$ cat config.mk
export PLATFORM = ihp-sg13g2
export DESIGN_NAME = fft_frame_collector
export DESIGN_NICKNAME = d
export VERILOG_FILES = /design/src/rtl/fft_frame_collector.sv
export SDC_FILE = /design/constraint.sdc
export NUM_CORES = 2
export LEC_CHECK = 0
export BUFFER_PORTS_ARGS = -buffer_cell sg13g2_buf_2
export CAP_MARGIN = 20
export CORE_MARGIN = 20
export CORE_UTILIZATION = 60
export DETAILED_ROUTE_END_ITERATION = 10
export HOLD_SLACK_MARGIN = 0.12
export PLACE_DENSITY = 0.95
export SLEW_MARGIN = 20
export SYNTH_ARGS = -nofsm -noshare
export SYNTH_HDL_FRONTEND = slang
export SYNTH_SLANG_ARGS = --single-unit
$ cat constraint.sdc
create_clock -name clk -period 28.4 [get_ports clk]
set_clock_uncertainty 0.05 [all_clocks]
set_input_delay 2.84 -clock clk [delete_from_list [all_inputs] [get_ports clk]]
set_output_delay 2.84 -clock clk [all_outputs]
set_load 0.01 [all_outputs]
$ cat src/rtl/fft_frame_collector.sv
// Serial-to-parallel input stage of the FFT datapath: gathers N samples per frame
// into a collection buffer and hands complete frames to a double-buffered output.
module fft_frame_collector #(
  parameter int N  = 16,
  parameter int CW = 16
) (
  input  logic                   clk,
  input  logic                   rst,
  input  logic                   clear,
  input  logic [31:0]            s_data,
  input  logic                   s_valid,
  output logic                   s_ready,
  output logic [31:0]            frame [0:N-1],
  output logic                   frame_valid,
  input  logic                   frame_ready,
  output logic [$clog2(N+1)-1:0] fill_level,
  output logic [CW-1:0]          frame_cnt
);
  localparam int FW = $clog2(N+1);

  localparam logic [0:0] FILL = 1'b0;
  localparam logic [0:0] WAIT = 1'b1;

  logic [0:0]    state_q, state_d;
  logic [FW-1:0] fill_q, fill_d;
  logic          valid_q, valid_d;
  logic [CW-1:0] cnt_q, cnt_d;
  logic [31:0]   coll_q  [0:N-1];
  logic [31:0]   frame_q [0:N-1];
  logic [31:0]   frame_d [0:N-1];

  logic accept, pop, slot_free, last, xfer_fill, xfer_wait, xfer;

  // Ready depends only on state so upstream never sees a combinational loop.
  assign s_ready   = (state_q == FILL);
  assign accept    = s_valid && s_ready && !clear;
  assign pop       = valid_q && frame_ready;
  assign slot_free = !valid_q || frame_ready;
  assign last      = accept && (fill_q == FW'(N - 1));
  assign xfer_fill = last && slot_free;
  assign xfer_wait = (state_q == WAIT) && pop && !clear;
  assign xfer      = xfer_fill || xfer_wait;

  always_comb begin
    state_d = state_q;
    fill_d  = fill_q;
    valid_d = valid_q;
    cnt_d   = cnt_q;
    frame_d = frame_q;

    // The Nth sample bypasses the collection buffer straight into the output.
    if (xfer_fill) begin
      for (int i = 0; i < N - 1; i++) frame_d[i] = coll_q[i];
      frame_d[N-1] = s_data;
    end else if (xfer_wait) begin
      frame_d = coll_q;
    end

    if (xfer) begin
      valid_d = 1'b1;
      cnt_d   = cnt_q + CW'(1);
    end else if (pop) begin
      valid_d = 1'b0;
    end

    if (clear || xfer) begin
      fill_d  = '0;
      state_d = FILL;
    end else if (accept) begin
      fill_d = fill_q + FW'(1);
      if (last) state_d = WAIT;
    end
  end

  always_ff @(posedge clk or posedge rst) begin
    if (rst) begin
      state_q <= FILL;
      fill_q  <= '0;
      valid_q <= 1'b0;
      cnt_q   <= '0;
      for (int i = 0; i < N; i++) frame_q[i] <= '0;
    end else begin
      state_q <= state_d;
      fill_q  <= fill_d;
      valid_q <= valid_d;
      cnt_q   <= cnt_d;
      frame_q <= frame_d;
    end
  end

  // Buffer contents need no reset: fill_q alone decides which entries are live.
  always_ff @(posedge clk) begin
    for (int i = 0; i < N; i++) begin
      if (accept && (fill_q == FW'(i))) coll_q[i] <= s_data;
    end
  end

  assign frame       = frame_q;
  assign frame_valid = valid_q;
  assign fill_level  = fill_q;
  assign frame_cnt   = cnt_q;

endmodule

==> flow_metrics.tcl <==
set metrics [dict create \
    synth_cells 2409 \
    hold_depth 1 \
    p_per_area_nw_per_um2 39.5 \
    synth_area_um2 74800 \
    synth_area_leaders "dfrbpq_1 (69%), mux2_1 (26%), buf_8 (2.8%)" \
    postCtsResizedCells 0 \
    overflow 0 \
    rrSetupSlack_ns 25.56 \
    relSlewSlack_pct 69.0 \
    critical_path_class "in -> reg" \
    synth_top_flop_cell "dfrbpq_1" \
    drc 0 \
    taps 0 \
    slowest_stage "nor2_1" \
    yosysTopAreaCellShare_pct 68.6 \
    grt_pass1_wl_mm 237 \
    crit_path_max_fanout 8 \
    drv_slew 0 \
    clock_latency_ns 0.40 \
    metal2_length_mm 88.5 \
    drv_fanout 1 \
    tritoncts "done" \
    r2r_end "coll_q[278]" \
    dp_hpwl_mm 119 \
    status "finished, violations left" \
    drtPass1Iterations 5 \
    violations "max-fanout violations" \
    clock.fmax_mhz 194 \
    fill_cells 3952 \
    path_buf_inv 5 \
    critPathRequiredTime_ns 28.63 \
    cp_top_family "buffers and inverters" \
    path_cells "buf_2 -> nor2b_2 -> nand4_1 -> nor2_1 -> buf_1 -> buf_1 -> buf_1 -> buf_1 -> mux2_1" \
    clk_pin_slew_ns 0.03 \
    ff2ff_path_depth 8 \
    r2r-start "state_q" \
    finalSetupViolations 0 \
    place_congestion 0.603 \
    cts_max_level 5 \
    drv_cap 0 \
    start_util_pct 60.9 \
    cts_buffers 180 \
    worstHoldPathType "reg -> reg" \
    nets 3811 \
    dieHeight_um 393 \
    crit_top_cell "buf_1" \
    critPathLaunch "s_valid" \
    clock_path_buffers 4 \
    drt_iter0_markers 1579 \
    grt_usage_pct 13.6 \
    die_w_um 393 \
    crit_arrival_ns 5.38 \
    cts_root_buffer "buf_16" \
    wirelength_mm 167 \
    cpPeakStageDelay_ns 0.62 \
    tns_ns 0 \
    synth_top_cell_by_area "dfrbpq_1" \
    portBuffers 571 \
    syn_avg_cell_area_um2 31.0 \
    yosysSeqAreaShare_pct 68.6 \
    ioPinCount 572 \
    postCtsSetupBuffers 0 \
    fp.dieArea_um2 154000 \
    grt_pass1_vias 25700 \
    fin_crit_sh_pct 18.2 \
    end_kind "register" \
    fin_util_pct 74.1 \
    report.final.hold_viol_count 0 \
    fin_crit_ns 5.15 \
    synth_cell_types 28 \
    vias 24300 \
    ant_nets 0 \
    row_count 92 \
    syn_to_final_growth_pct 21.6 \
    hp-start "frame_cnt[9]" \
    dr_wl_metal3_mm 73.1 \
    synth_warnings 1 \
    antenna_found_initial 0 \
    viasPerCell 6.43 \
    startpoint_type "input port" \
    worstMarginPinSlew_ns 0.778 \
    wl_metal4_mm 5.07 \
    rsz0062_at_grt "false" \
    drive_gt1_share_pct 20.2 \
    ir_drop_v 0.000779 \
    cts.sinks 1047 \
    post_drt_wl_per_cell_um 44.2 \
    p_leak_nw 2860 \
    ctsHoldBuffers 0 \
    ys_ff_latch 1047 \
    grt_max_degree 17 \
    min_to "frame_cnt[9]" \
    antenna_cells 0 \
    core_area_um2 123000 \
]
-- sequential cells by signal, summed over array words and instances (netlist names) --
register,flops
coll_q,512
fill_level,5
frame,512
frame_cnt,16
frame_valid,1
state_q,1
-- cell usage in the layout (no fill, tap or decap) --
master	netlist	layout
tiehi	1	512
nor2_1	13	13
a21oi_2	1	1
buf_16	3	183
nor2_2	1	1
inv_1	4	5
nor4_1	2	2
nand2_2	2	2
or3_1	1	1
a21o_2	1	1
xnor2_1	14	14
xor2_1	7	7
nand3_1	10	10
buf_2	24	571
nor3_2	1	1
and4_1	3	3
and3_1	3	3
nor2b_2	3	3
mux2_1	1056	1056
nand2_1	7	7
buf_1	72	310
dfrbpq_1	1047	1047
nand4_1	6	6
nand2b_1	3	3
and2_1	2	2
nor3_1	12	12
-- synthesized netlist by cell type, types with 2 or more instances --
| cell type | n |
|---|---|
| nor3_1 | 12 |
| and2_1 | 2 |
| xnor2_1 | 14 |
| nand3_1 | 10 |
| inv_1 | 4 |
| nand4_1 | 6 |
| nand2_1 | 7 |
| buf_16 | 3 |
| nand2_2 | 2 |
| xor2_1 | 7 |
| buf_1 | 72 |
| dfrbpq_1 | 1047 |
| nor2b_2 | 3 |
| nand2b_1 | 3 |
| buf_4 | 21 |
| buf_8 | 89 |
| mux2_1 | 1056 |
| nor2_1 | 13 |
| and3_1 | 3 |
| buf_2 | 24 |
| and4_1 | 3 |
| nor4_1 | 2 |
-- metrics by stage --
step	hold slack, ns	setup slack, ns	instance area, um^2	instances	total power (W)
detailed placement	0.234	22.96	82600	3592	0.00220
floorplan	0.231	16.32	78500	2920	0.00219
global placement	0.218	23.11	82600	3592	0.00220
finish	0.249	23.25	90900	3776	0.00359
CTS	0.240	23.38	90900	3776	0.00359
global route	0.255	23.19	90900	3776	0.00365
-- routing by layer --
| metal | vias to the layer above | GRT usage, % | share of wire [%] |
|---|---|---|---|
| Metal2 | 12100 | 33.9 | 53 |
| Metal3 | 684 | 21.3 | 44 |
| Metal5 | - | 0.0549 | 0.12 |
| Metal1 | 11500 | - | - |
| Metal4 | 10 | 0.472 | 3.0 |
-- cell families after synthesis --
group           Yosys count  share of synthesized area (%)
other cells               1                        0.00971
flops                  1047                           68.6
simple gates             69                          0.881
buf+inv                 213                           4.42
compound gates            2                         0.0388
xor+xnor                 21                          0.408
mux                    1056                           25.6
-- layout make-up --
cell class	instances	area, um^2	share of cell area [%]
multi-input cells	1148	20200	22.2
tie cells	512	3720	4.09
repair buffers	881	7430	8.17
inverters	4	21.8	0.0239
flip-flops and latches	1047	51300	56.4
clock buffers	183	8300	9.13
clock inverters	1	5.44	0.00599
-- worst reg2reg max path, delay by kind of cell (launching register included) --
family | cells | stage delay (ns)
AND/OR/NAND/NOR | 3 | 1.04
buffers and inverters | 4 | 1.16
multiplexers | 1 | 0.25
flip-flops | 1 | 0.23
-- power by group --
group          switching (W)   total, W  internal (W)
registers          0.0000315    0.00211       0.00208
clock network       0.000460    0.00140      0.000938
logic              0.0000450  0.0000804     0.0000349
-- worst max path at each step --
stage / to / cells past startpoint
2_1_floorplan: fill_level[0] / 1
3_3_place_gp: coll_q[277] / 9
3_5_place_dp: coll_q[278] / 9
4_1_cts: coll_q[278] / 9
5_1_grt: frame[338] / 11
6_report: coll_q[278] / 9
(Power assumes the default switching activity.)
